$ cat config.mk
export PLATFORM = asap7
export DESIGN_NAME = id_ex_stage_flat
export DESIGN_NICKNAME = d
export VERILOG_FILES = /design/src/rtl/id_ex_stage_if.sv /design/src/rtl/id_ex_stage.sv /design/src/flat_wrapper.sv
export SDC_FILE = /design/constraint.sdc
export NUM_CORES = 1
export LEC_CHECK = 0
export ABC_AREA = 1
export BUFFER_PORTS_ARGS = -buffer_cell BUFx2_ASAP7_75t_R
export CAP_MARGIN = 20
export CELL_PAD_IN_SITES_DETAIL_PLACEMENT = 1
export CELL_PAD_IN_SITES_GLOBAL_PLACEMENT = 2
export CORE_ASPECT_RATIO = 0.7
export CORE_UTILIZATION = 30
export CORNER = WC
export CTS_BUF_LIST = BUFx8_ASAP7_75t_R
export CTS_CLUSTER_DIAMETER = 50
export DETAILED_ROUTE_END_ITERATION = 10
export PLACE_DENSITY = 0.85
export SLEW_MARGIN = 20
export SYNTH_ARGS = -nofsm -noshare
export SYNTH_HDL_FRONTEND = slang
export SYNTH_SLANG_ARGS = --single-unit
$ cat constraint.sdc
# times in ps, capacitances in fF
create_clock -name clk -period 390 [get_ports clk]
set_clock_uncertainty 5 [all_clocks]
set_input_delay 39 -clock clk [delete_from_list [all_inputs] [get_ports clk]]
set_output_delay 39 -clock clk [all_outputs]
set_load 2 [all_outputs]
$ cat src/rtl/id_ex_stage_if.sv
// Decode->execute bus: decoded instruction in, forwarding taps from the
// later stages, and the registered ALU operands out.
interface id_ex_stage_if #(
    parameter int XLEN   = 32,
    parameter int REG_AW = 5
);
    // Decode-side handshake and instruction fields
    logic              flush;
    logic              in_valid;
    logic              in_ready;
    logic [3:0]        in_op;
    logic [XLEN-1:0]   in_pc;
    logic [REG_AW-1:0] in_rs1;
    logic [REG_AW-1:0] in_rs2;
    logic [XLEN-1:0]   in_rs1_val;
    logic [XLEN-1:0]   in_rs2_val;
    logic [XLEN-1:0]   in_imm;
    logic [1:0]        in_a_sel;
    logic              in_b_sel;
    logic [REG_AW-1:0] in_rd;
    logic              in_rd_we;

    // Forwarding taps, youngest (EX) to oldest (WB)
    logic              fwd_ex_valid;
    logic [REG_AW-1:0] fwd_ex_rd;
    logic [XLEN-1:0]   fwd_ex_val;
    logic              fwd_mem_valid;
    logic [REG_AW-1:0] fwd_mem_rd;
    logic [XLEN-1:0]   fwd_mem_val;
    logic              fwd_mem_pending;
    logic              fwd_wb_valid;
    logic [REG_AW-1:0] fwd_wb_rd;
    logic [XLEN-1:0]   fwd_wb_val;

    // Execute-side handshake and registered operands
    logic              out_valid;
    logic              out_ready;
    logic [3:0]        out_op;
    logic [XLEN-1:0]   out_a;
    logic [XLEN-1:0]   out_b;
    logic [XLEN-1:0]   out_store;
    logic [XLEN-1:0]   out_pc;
    logic [REG_AW-1:0] out_rd;
    logic              out_rd_we;

    // Environment side: drives decode, forwarding taps and EX ready
    modport master (
        output flush, in_valid, in_op, in_pc, in_rs1, in_rs2, in_rs1_val, in_rs2_val,
               in_imm, in_a_sel, in_b_sel, in_rd, in_rd_we,
               fwd_ex_valid, fwd_ex_rd, fwd_ex_val,
               fwd_mem_valid, fwd_mem_rd, fwd_mem_val, fwd_mem_pending,
               fwd_wb_valid, fwd_wb_rd, fwd_wb_val, out_ready,
        input  in_ready, out_valid, out_op, out_a, out_b, out_store, out_pc, out_rd, out_rd_we
    );

    // Pipeline register side
    modport slave (
        input  flush, in_valid, in_op, in_pc, in_rs1, in_rs2, in_rs1_val, in_rs2_val,
               in_imm, in_a_sel, in_b_sel, in_rd, in_rd_we,
               fwd_ex_valid, fwd_ex_rd, fwd_ex_val,
               fwd_mem_valid, fwd_mem_rd, fwd_mem_val, fwd_mem_pending,
               fwd_wb_valid, fwd_wb_rd, fwd_wb_val, out_ready,
        output in_ready, out_valid, out_op, out_a, out_b, out_store, out_pc, out_rd, out_rd_we
    );
endinterface

$ cat src/rtl/id_ex_stage.sv
// Decode->execute pipeline register. Forwards source operands at capture,
// stalls on load-use hazards and backpressure, and drops work on flush.
module id_ex_stage #(
    parameter int XLEN   = 32,
    parameter int REG_AW = 5
) (
    input  logic         clk,
    input  logic         rst_n,
    id_ex_stage_if.slave bus
);
    localparam logic [3:0] OP_ADD = 4'b0000;

    logic              w_rs1_ex, w_rs1_mem, w_rs1_wb;
    logic              w_rs2_ex, w_rs2_mem, w_rs2_wb;
    logic [XLEN-1:0]   w_rs1_fwd;
    logic [XLEN-1:0]   w_rs2_fwd;
    logic [XLEN-1:0]   w_a;
    logic [XLEN-1:0]   w_b;
    logic              w_rs1_used;
    logic              w_rs2_used;
    logic              w_hazard;
    logic              w_in_ready;
    logic              w_capture;

    logic              r_valid;
    logic [3:0]        r_op;
    logic [XLEN-1:0]   r_a;
    logic [XLEN-1:0]   r_b;
    logic [XLEN-1:0]   r_store;
    logic [XLEN-1:0]   r_pc;
    logic [REG_AW-1:0] r_rd;
    logic              r_rd_we;

    assign w_rs1_ex  = bus.fwd_ex_valid  && (bus.fwd_ex_rd  == bus.in_rs1);
    assign w_rs1_mem = bus.fwd_mem_valid && (bus.fwd_mem_rd == bus.in_rs1);
    assign w_rs1_wb  = bus.fwd_wb_valid  && (bus.fwd_wb_rd  == bus.in_rs1);
    assign w_rs2_ex  = bus.fwd_ex_valid  && (bus.fwd_ex_rd  == bus.in_rs2);
    assign w_rs2_mem = bus.fwd_mem_valid && (bus.fwd_mem_rd == bus.in_rs2);
    assign w_rs2_wb  = bus.fwd_wb_valid  && (bus.fwd_wb_rd  == bus.in_rs2);

    // Pick the youngest producer for each source; x0 always reads as zero
    always_comb begin
        w_rs1_fwd = bus.in_rs1_val;
        if (bus.in_rs1 == '0)   w_rs1_fwd = '0;
        else if (w_rs1_ex)      w_rs1_fwd = bus.fwd_ex_val;
        else if (w_rs1_mem)     w_rs1_fwd = bus.fwd_mem_val;
        else if (w_rs1_wb)      w_rs1_fwd = bus.fwd_wb_val;

        w_rs2_fwd = bus.in_rs2_val;
        if (bus.in_rs2 == '0)   w_rs2_fwd = '0;
        else if (w_rs2_ex)      w_rs2_fwd = bus.fwd_ex_val;
        else if (w_rs2_mem)     w_rs2_fwd = bus.fwd_mem_val;
        else if (w_rs2_wb)      w_rs2_fwd = bus.fwd_wb_val;
    end

    // Operand muxes feeding the ALU registers; a_sel of 3 has no meaning
    always_comb begin
        case (bus.in_a_sel)
            2'd0:    w_a = w_rs1_fwd;
            2'd1:    w_a = bus.in_pc;
            2'd2:    w_a = '0;
            default: w_a = 'x;
        endcase
        w_b = bus.in_b_sel ? bus.in_imm : w_rs2_fwd;
    end

    // A pending load in MEM stalls only sources actually consumed and not
    // already supplied by a younger EX result; rs2 counts for stores too
    assign w_rs1_used = (bus.in_a_sel == 2'd0);
    assign w_rs2_used = !bus.in_b_sel || !bus.in_rd_we;
    assign w_hazard   = bus.in_valid && bus.fwd_mem_pending &&
                        ((w_rs1_used && (bus.in_rs1 != '0) && w_rs1_mem && !w_rs1_ex) ||
                         (w_rs2_used && (bus.in_rs2 != '0) && w_rs2_mem && !w_rs2_ex));

    assign w_in_ready = (!r_valid || bus.out_ready) && !w_hazard;
    assign w_capture  = bus.in_valid && w_in_ready && !bus.flush;

    // Single-entry buffer: flush beats capture, capture beats drain, else hold
    always_ff @(posedge clk or negedge rst_n) begin
        if (!rst_n) begin
            r_valid <= 1'b0;
            r_op    <= OP_ADD;
            r_a     <= '0;
            r_b     <= '0;
            r_store <= '0;
            r_pc    <= '0;
            r_rd    <= '0;
            r_rd_we <= 1'b0;
        end else if (bus.flush) begin
            r_valid <= 1'b0;
        end else if (w_capture) begin
            r_valid <= 1'b1;
            r_op    <= bus.in_op;
            r_a     <= w_a;
            r_b     <= w_b;
            r_store <= w_rs2_fwd;
            r_pc    <= bus.in_pc;
            r_rd    <= bus.in_rd;
            r_rd_we <= bus.in_rd_we;
        end else if (r_valid && bus.out_ready) begin
            r_valid <= 1'b0;
        end
    end

    // An offered instruction with the reserved a_sel encoding is a decoder bug
    assert property (@(posedge clk) disable iff (!rst_n)
        !(bus.in_valid && (bus.in_a_sel == 2'd3)));

    assign bus.in_ready  = w_in_ready;
    assign bus.out_valid = r_valid;
    assign bus.out_op    = r_op;
    assign bus.out_a     = r_a;
    assign bus.out_b     = r_b;
    assign bus.out_store = r_store;
    assign bus.out_pc    = r_pc;
    assign bus.out_rd    = r_rd;
    assign bus.out_rd_we = r_rd_we;
endmodule

$ cat src/flat_wrapper.sv
// flat-port wrapper written by rule: the top's interface ports become plain ports
module id_ex_stage_flat 
#(
    parameter int XLEN   = 32,
    parameter int REG_AW = 5
)
  (clk, rst_n, bus_flush, bus_in_valid, bus_in_op, bus_in_pc, bus_in_rs1, bus_in_rs2, bus_in_rs1_val, bus_in_rs2_val, bus_in_imm, bus_in_a_sel, bus_in_b_sel, bus_in_rd, bus_in_rd_we, bus_fwd_ex_valid, bus_fwd_ex_rd, bus_fwd_ex_val, bus_fwd_mem_valid, bus_fwd_mem_rd, bus_fwd_mem_val, bus_fwd_mem_pending, bus_fwd_wb_valid, bus_fwd_wb_rd, bus_fwd_wb_val, bus_out_ready, bus_in_ready, bus_out_valid, bus_out_op, bus_out_a, bus_out_b, bus_out_store, bus_out_pc, bus_out_rd, bus_out_rd_we);
  id_ex_stage_if #(.XLEN(XLEN), .REG_AW(REG_AW)) bus_i ();
  input  logic clk;
  input  logic rst_n;
  input wire logic [$bits(bus_i.flush)-1:0] bus_flush;
  input wire logic [$bits(bus_i.in_valid)-1:0] bus_in_valid;
  input wire logic [$bits(bus_i.in_op)-1:0] bus_in_op;
  input wire logic [$bits(bus_i.in_pc)-1:0] bus_in_pc;
  input wire logic [$bits(bus_i.in_rs1)-1:0] bus_in_rs1;
  input wire logic [$bits(bus_i.in_rs2)-1:0] bus_in_rs2;
  input wire logic [$bits(bus_i.in_rs1_val)-1:0] bus_in_rs1_val;
  input wire logic [$bits(bus_i.in_rs2_val)-1:0] bus_in_rs2_val;
  input wire logic [$bits(bus_i.in_imm)-1:0] bus_in_imm;
  input wire logic [$bits(bus_i.in_a_sel)-1:0] bus_in_a_sel;
  input wire logic [$bits(bus_i.in_b_sel)-1:0] bus_in_b_sel;
  input wire logic [$bits(bus_i.in_rd)-1:0] bus_in_rd;
  input wire logic [$bits(bus_i.in_rd_we)-1:0] bus_in_rd_we;
  input wire logic [$bits(bus_i.fwd_ex_valid)-1:0] bus_fwd_ex_valid;
  input wire logic [$bits(bus_i.fwd_ex_rd)-1:0] bus_fwd_ex_rd;
  input wire logic [$bits(bus_i.fwd_ex_val)-1:0] bus_fwd_ex_val;
  input wire logic [$bits(bus_i.fwd_mem_valid)-1:0] bus_fwd_mem_valid;
  input wire logic [$bits(bus_i.fwd_mem_rd)-1:0] bus_fwd_mem_rd;
  input wire logic [$bits(bus_i.fwd_mem_val)-1:0] bus_fwd_mem_val;
  input wire logic [$bits(bus_i.fwd_mem_pending)-1:0] bus_fwd_mem_pending;
  input wire logic [$bits(bus_i.fwd_wb_valid)-1:0] bus_fwd_wb_valid;
  input wire logic [$bits(bus_i.fwd_wb_rd)-1:0] bus_fwd_wb_rd;
  input wire logic [$bits(bus_i.fwd_wb_val)-1:0] bus_fwd_wb_val;
  input wire logic [$bits(bus_i.out_ready)-1:0] bus_out_ready;
  output wire logic [$bits(bus_i.in_ready)-1:0] bus_in_ready;
  output wire logic [$bits(bus_i.out_valid)-1:0] bus_out_valid;
  output wire logic [$bits(bus_i.out_op)-1:0] bus_out_op;
  output wire logic [$bits(bus_i.out_a)-1:0] bus_out_a;
  output wire logic [$bits(bus_i.out_b)-1:0] bus_out_b;
  output wire logic [$bits(bus_i.out_store)-1:0] bus_out_store;
  output wire logic [$bits(bus_i.out_pc)-1:0] bus_out_pc;
  output wire logic [$bits(bus_i.out_rd)-1:0] bus_out_rd;
  output wire logic [$bits(bus_i.out_rd_we)-1:0] bus_out_rd_we;
  assign bus_i.flush = bus_flush;
  assign bus_i.in_valid = bus_in_valid;
  assign bus_i.in_op = bus_in_op;
  assign bus_i.in_pc = bus_in_pc;
  assign bus_i.in_rs1 = bus_in_rs1;
  assign bus_i.in_rs2 = bus_in_rs2;
  assign bus_i.in_rs1_val = bus_in_rs1_val;
  assign bus_i.in_rs2_val = bus_in_rs2_val;
  assign bus_i.in_imm = bus_in_imm;
  assign bus_i.in_a_sel = bus_in_a_sel;
  assign bus_i.in_b_sel = bus_in_b_sel;
  assign bus_i.in_rd = bus_in_rd;
  assign bus_i.in_rd_we = bus_in_rd_we;
  assign bus_i.fwd_ex_valid = bus_fwd_ex_valid;
  assign bus_i.fwd_ex_rd = bus_fwd_ex_rd;
  assign bus_i.fwd_ex_val = bus_fwd_ex_val;
  assign bus_i.fwd_mem_valid = bus_fwd_mem_valid;
  assign bus_i.fwd_mem_rd = bus_fwd_mem_rd;
  assign bus_i.fwd_mem_val = bus_fwd_mem_val;
  assign bus_i.fwd_mem_pending = bus_fwd_mem_pending;
  assign bus_i.fwd_wb_valid = bus_fwd_wb_valid;
  assign bus_i.fwd_wb_rd = bus_fwd_wb_rd;
  assign bus_i.fwd_wb_val = bus_fwd_wb_val;
  assign bus_i.out_ready = bus_out_ready;
  assign bus_in_ready = bus_i.in_ready;
  assign bus_out_valid = bus_i.out_valid;
  assign bus_out_op = bus_i.out_op;
  assign bus_out_a = bus_i.out_a;
  assign bus_out_b = bus_i.out_b;
  assign bus_out_store = bus_i.out_store;
  assign bus_out_pc = bus_i.out_pc;
  assign bus_out_rd = bus_i.out_rd;
  assign bus_out_rd_we = bus_i.out_rd_we;
  id_ex_stage #(.XLEN(XLEN), .REG_AW(REG_AW)) u_core (.clk(clk), .rst_n(rst_n), .bus(bus_i));
endmodule
==> impl_metrics.csv <==
group,metric,value,unit
outcome,run_status,"complete, no violations",
logic_synthesis,yosysUniqueCellTypes,27,
hold_path,worst_hold_path.num_cells,5,
hold_path,timing.hold.worst.class,"in -> reg",
sta,setup_viol_count_final,0,
detailed_routing,wl_m3,3080,um
sta,fin_ws,6.08,ps
power_and_ir_drop,ir_drop_worst_vdd,1.89,mV
detailed_routing,finalWirelength,6250,um
power_and_ir_drop,fin_total_pwr,1.14,mW
logic_synthesis,yosys_warnings,1,
cts,clock_latency,96,ps
detailed_routing,firstDrtPassIters,4,
sta,slew-limit-headroom,34.2,%
logic_synthesis,synthMostInstantiatedCell,"OAI21x1_ASAP7_75t_R",
logic_synthesis,synthAdderAreaFrac,0,%
layout,design_area,234,um^2
critical_path,reg2reg_depth,7,
power_and_ir_drop,power_density,4890,nW/um^2
critical_path,rrSetupSlack,10,ps
global_routing,largest_net_degree_at_the_start_of_global_routing,39,
detailed_routing,route.detailed.wl_per_inst,2.61,um
cts,clock_tree_from_tritoncts,"done",
detailed_routing,m4_length,749,um
floorplan,rows,73,
placement,pre_cts_slack,-71.0,ps
sta,hold_violations,0,
logic_synthesis,synth-xor-area-share,2.78,%
hold_path,min_to,"u_core.bus.out_a[12]$_DFFE_PN0P_",
logic_synthesis,dominantRegCellSynth,"DFFASRHQNx1_ASAP7_75t_R",
logic_synthesis,synth_largest_area_cell,"DFFASRHQNx1_ASAP7_75t_R",
layout,num-fill-cells,3909,
logic_synthesis,synth-compound-area-share,43.2,%
cts,cts-buffers-inserted,17,
logic_synthesis,synth_commonest_cells,"OAI21x1_ASAP7_75t_R, INVx1_ASAP7_75t_R, AOI21x1_ASAP7_75t_R",
cts,cts_buffer_depth,2,
logic_synthesis,yosys.area.top_type_share,31.0,%
detailed_routing,dr_total_vias,15800,
critical_path,critPathKind,"in -> reg",
logic_synthesis,synth_comb_area_leader,"compound AO/OA/AOI/OAI gates",
placement,gp_routability_congestion,0.586,
floorplan,pin_count,411,
critical_path,rr_startpoint,"u_core.bus.out_valid$_DFFE_PN0P_",
sta,worstMarginPinSlew,211,ps
sta,final.period_utilization,98.4,%
sta,grt_setup_unrepaired,"yes",
layout,area_growth,37.5,%
critical_path,crit_path_max_fanout,15,
floorplan,initial_utilization,30.4,%
critical_path,worst_setup_path_start_kind,"primary input",
placement,dpl_cell_area,216,um^2
critical_path,crit_arrival,442,ps
logic_synthesis,synthCells,1430,
logic_synthesis,synthTopCellsByArea,"DFFASRHQNx1_ASAP7_75t_R, OAI21x1_ASAP7_75t_R, AOI21x1_ASAP7_75t_R, INVx1_ASAP7_75t_R, BUFx2_ASAP7_75t_R",
detailed_routing,antenna_left,0,
layout,antennaDiodeCount,0,
global_routing,total_global_route_track_usage,11.4,%
global_routing,globalRouteOverflowTotal,0,
floorplan,fp.dieArea,667,um^2
hold_path,min-delay-start,"bus_fwd_mem_val[12]",
logic_synthesis,ys_async_sr_fraction,100,%
sta,achievable_freq,2600,MHz
detailed_routing,drt_iter0_markers,290,
floorplan,die_width,30.4,um
cts,postCtsSetupRepairBufs,0,
detailed_routing,viasPerCell,6.61,
cts,clock_tree.htree_level_count,4,
sta,fin_crit,384,ps
critical_path,cp.required,448,ps
flow_run,maxCapViolations,0,
floorplan,die_height,21.9,um
global_routing,first_global_vias,15600,
layout,num-nets-final,2466,
cts,path_clk_slew,27,ps
sta,drv_slew,0,
floorplan,floorplan.core_area,560,um^2
placement,dp.final_hpwl,5100,um
logic_synthesis,avgSynthCellArea,0.119,um^2
layout,finalCoreUtilization,41.7,%
logic_synthesis,basic_gate_share_of_the_synthesized_area_counting_and_or_nand_and_nor_cells,9.02,%
global_routing,global_route_wire_length_before_repair,9170,um
sta,hold_slack,5.13,ps
detailed_routing,top_layer,"M5",
critical_path,reg2reg_to,"u_core.bus.out_a[7]$_DFFE_PN0P_",
power_and_ir_drop,p_leak,2440,nW
logic_synthesis,synth.yosys.seq_area_share,31.0,%
cts,clockRootBuffer,"BUFx8_ASAP7_75t_R",
cts,clock_sink_count,139,
logic_synthesis,mappedNetlistArea,170,um^2
detailed_routing,route.layer.m2.wl,2180,um
placement,quantity_of_i_o_buffers_inserted_on_ports,410,
critical_path,cp-end-kind,"flip-flop",
layout,layout-drive-gt1-share,36.8,%
logic_synthesis,synth-seq-cells,139,
detailed_routing,drc,0,
==> power breakdown <==
group / internal, mW / switching [mW]
Clock: 0.135 / 0.144
Sequential: 0.336 / 0.0155
Combinational: 0.208 / 0.301
Total: 0.679 / 0.460
==> stage by stage <==
step           TNS (ps)  cells
2_1_floorplan      -386   1568
3_3_place_gp      -7528   2175
3_5_place_dp      -8245   2175
4_1_cts               0   2385
5_1_grt           -5.53   2391
6_report              0   2391
==> state kept, by name, summed over array words and instances (netlist names) <==
name / flops
u_core.bus.out_a: 32
u_core.bus.out_b: 32
u_core.bus.out_op: 4
u_core.bus.out_pc: 32
u_core.bus.out_rd: 5
u_core.bus.out_rd_we: 1
u_core.bus.out_store: 32
u_core.bus.out_valid: 1
==> cells in the final DEF, fill, tap and decap left out, types with 5 or more instances in the layout <==
| cell | count |
|---|---|
| NOR2x1_ASAP7_75t_R | 46 |
| BUFx6f_ASAP7_75t_R | 47 |
| OAI21x1_ASAP7_75t_R | 377 |
| AND2x2_ASAP7_75t_R | 35 |
| AO21x1_ASAP7_75t_R | 32 |
| NAND2x1_ASAP7_75t_R | 41 |
| NAND3x1_ASAP7_75t_R | 5 |
| TIEHIx1_ASAP7_75t_R | 139 |
| AOI21x1_ASAP7_75t_R | 226 |
| BUFx3_ASAP7_75t_R | 19 |
| XOR2x2_ASAP7_75t_R | 11 |
| DFFASRHQNx1_ASAP7_75t_R | 139 |
| BUFx8_ASAP7_75t_R | 18 |
| XNOR2x1_ASAP7_75t_R | 5 |
| INVx1_ASAP7_75t_R | 347 |
| XNOR2x2_ASAP7_75t_R | 13 |
| INVx3_ASAP7_75t_R | 5 |
| INVx2_ASAP7_75t_R | 6 |
| BUFx5_ASAP7_75t_R | 7 |
| AND3x1_ASAP7_75t_R | 34 |
| BUFx2_ASAP7_75t_R | 638 |
==> layer usage <==
layer  up-vias  track usage (%)
M1        5907                -
M3        1013             23.5
M2        8642             23.3
M7           -                0
M5           0             2.82
M6           0                0
M4         245             5.86
==> cell families after synthesis <==
kind of cell | after synthesis
AOI/OAI and AO/OA | 637
buffers and inverters | 456
and+or+nand+nor | 168
DFF | 139
xor gates and xnor gates | 29
other | 1
==> area by class of cell <==
class,instances,area [um^2],share of cell area [%]
Tie cell,139,6.08,2.60
Multi-Input combinational cell,834,93.5,40.0
Clock buffer,18,3.15,1.35
Timing Repair Buffer,713,56.1,24.0
Sequential cell,139,52.7,22.6
Clock inverter,14,1.37,0.587
Inverter,351,15.5,6.62
Tap cell,183,5.34,2.28
==> repair_timing <==
item	CTS	global route
hold buffers	178	6
endpoints found under the setup margin	0	10
endpoints found under the hold margin	145	4
==> critical path: stages <==
cell	delay, ps
BUFx2_ASAP7_75t_R	35
XOR2x2_ASAP7_75t_R	44
OR3x1_ASAP7_75t_R	50
NOR2x1_ASAP7_75t_R	31
BUFx2_ASAP7_75t_R	52
BUFx3_ASAP7_75t_R	69
AOI21x1_ASAP7_75t_R	31
OAI21x1_ASAP7_75t_R	18
AOI21x1_ASAP7_75t_R	18
BUFx2_ASAP7_75t_R	32
OAI21x1_ASAP7_75t_R	18
==> how the worst max path moves through the flow <==
stage               cells after the start                          endpoint                             start  slack [ps]
global placement                       10  u_core.bus.out_a[28]$_DFFE_PN0P_                     bus_in_rs1[0]         -68
floorplan                              11  u_core.bus.out_pc[0]$_DFFE_PN0P_                     bus_in_rs2[0]          -5
global route                            7  u_core.bus.out_a[25]$_DFFE_PN0P_  u_core.bus.out_valid$_DFFE_PN0P_          -2
CTS                                     7   u_core.bus.out_b[9]$_DFFE_PN0P_  u_core.bus.out_valid$_DFFE_PN0P_           5
detailed placement                     10  u_core.bus.out_a[30]$_DFFE_PN0P_                     bus_in_rs1[0]         -71
finish                                 11  u_core.bus.out_a[20]$_DFFE_PN0P_                     bus_in_rs1[0]           6
Note: power is estimated with default switching activity, not from simulation.
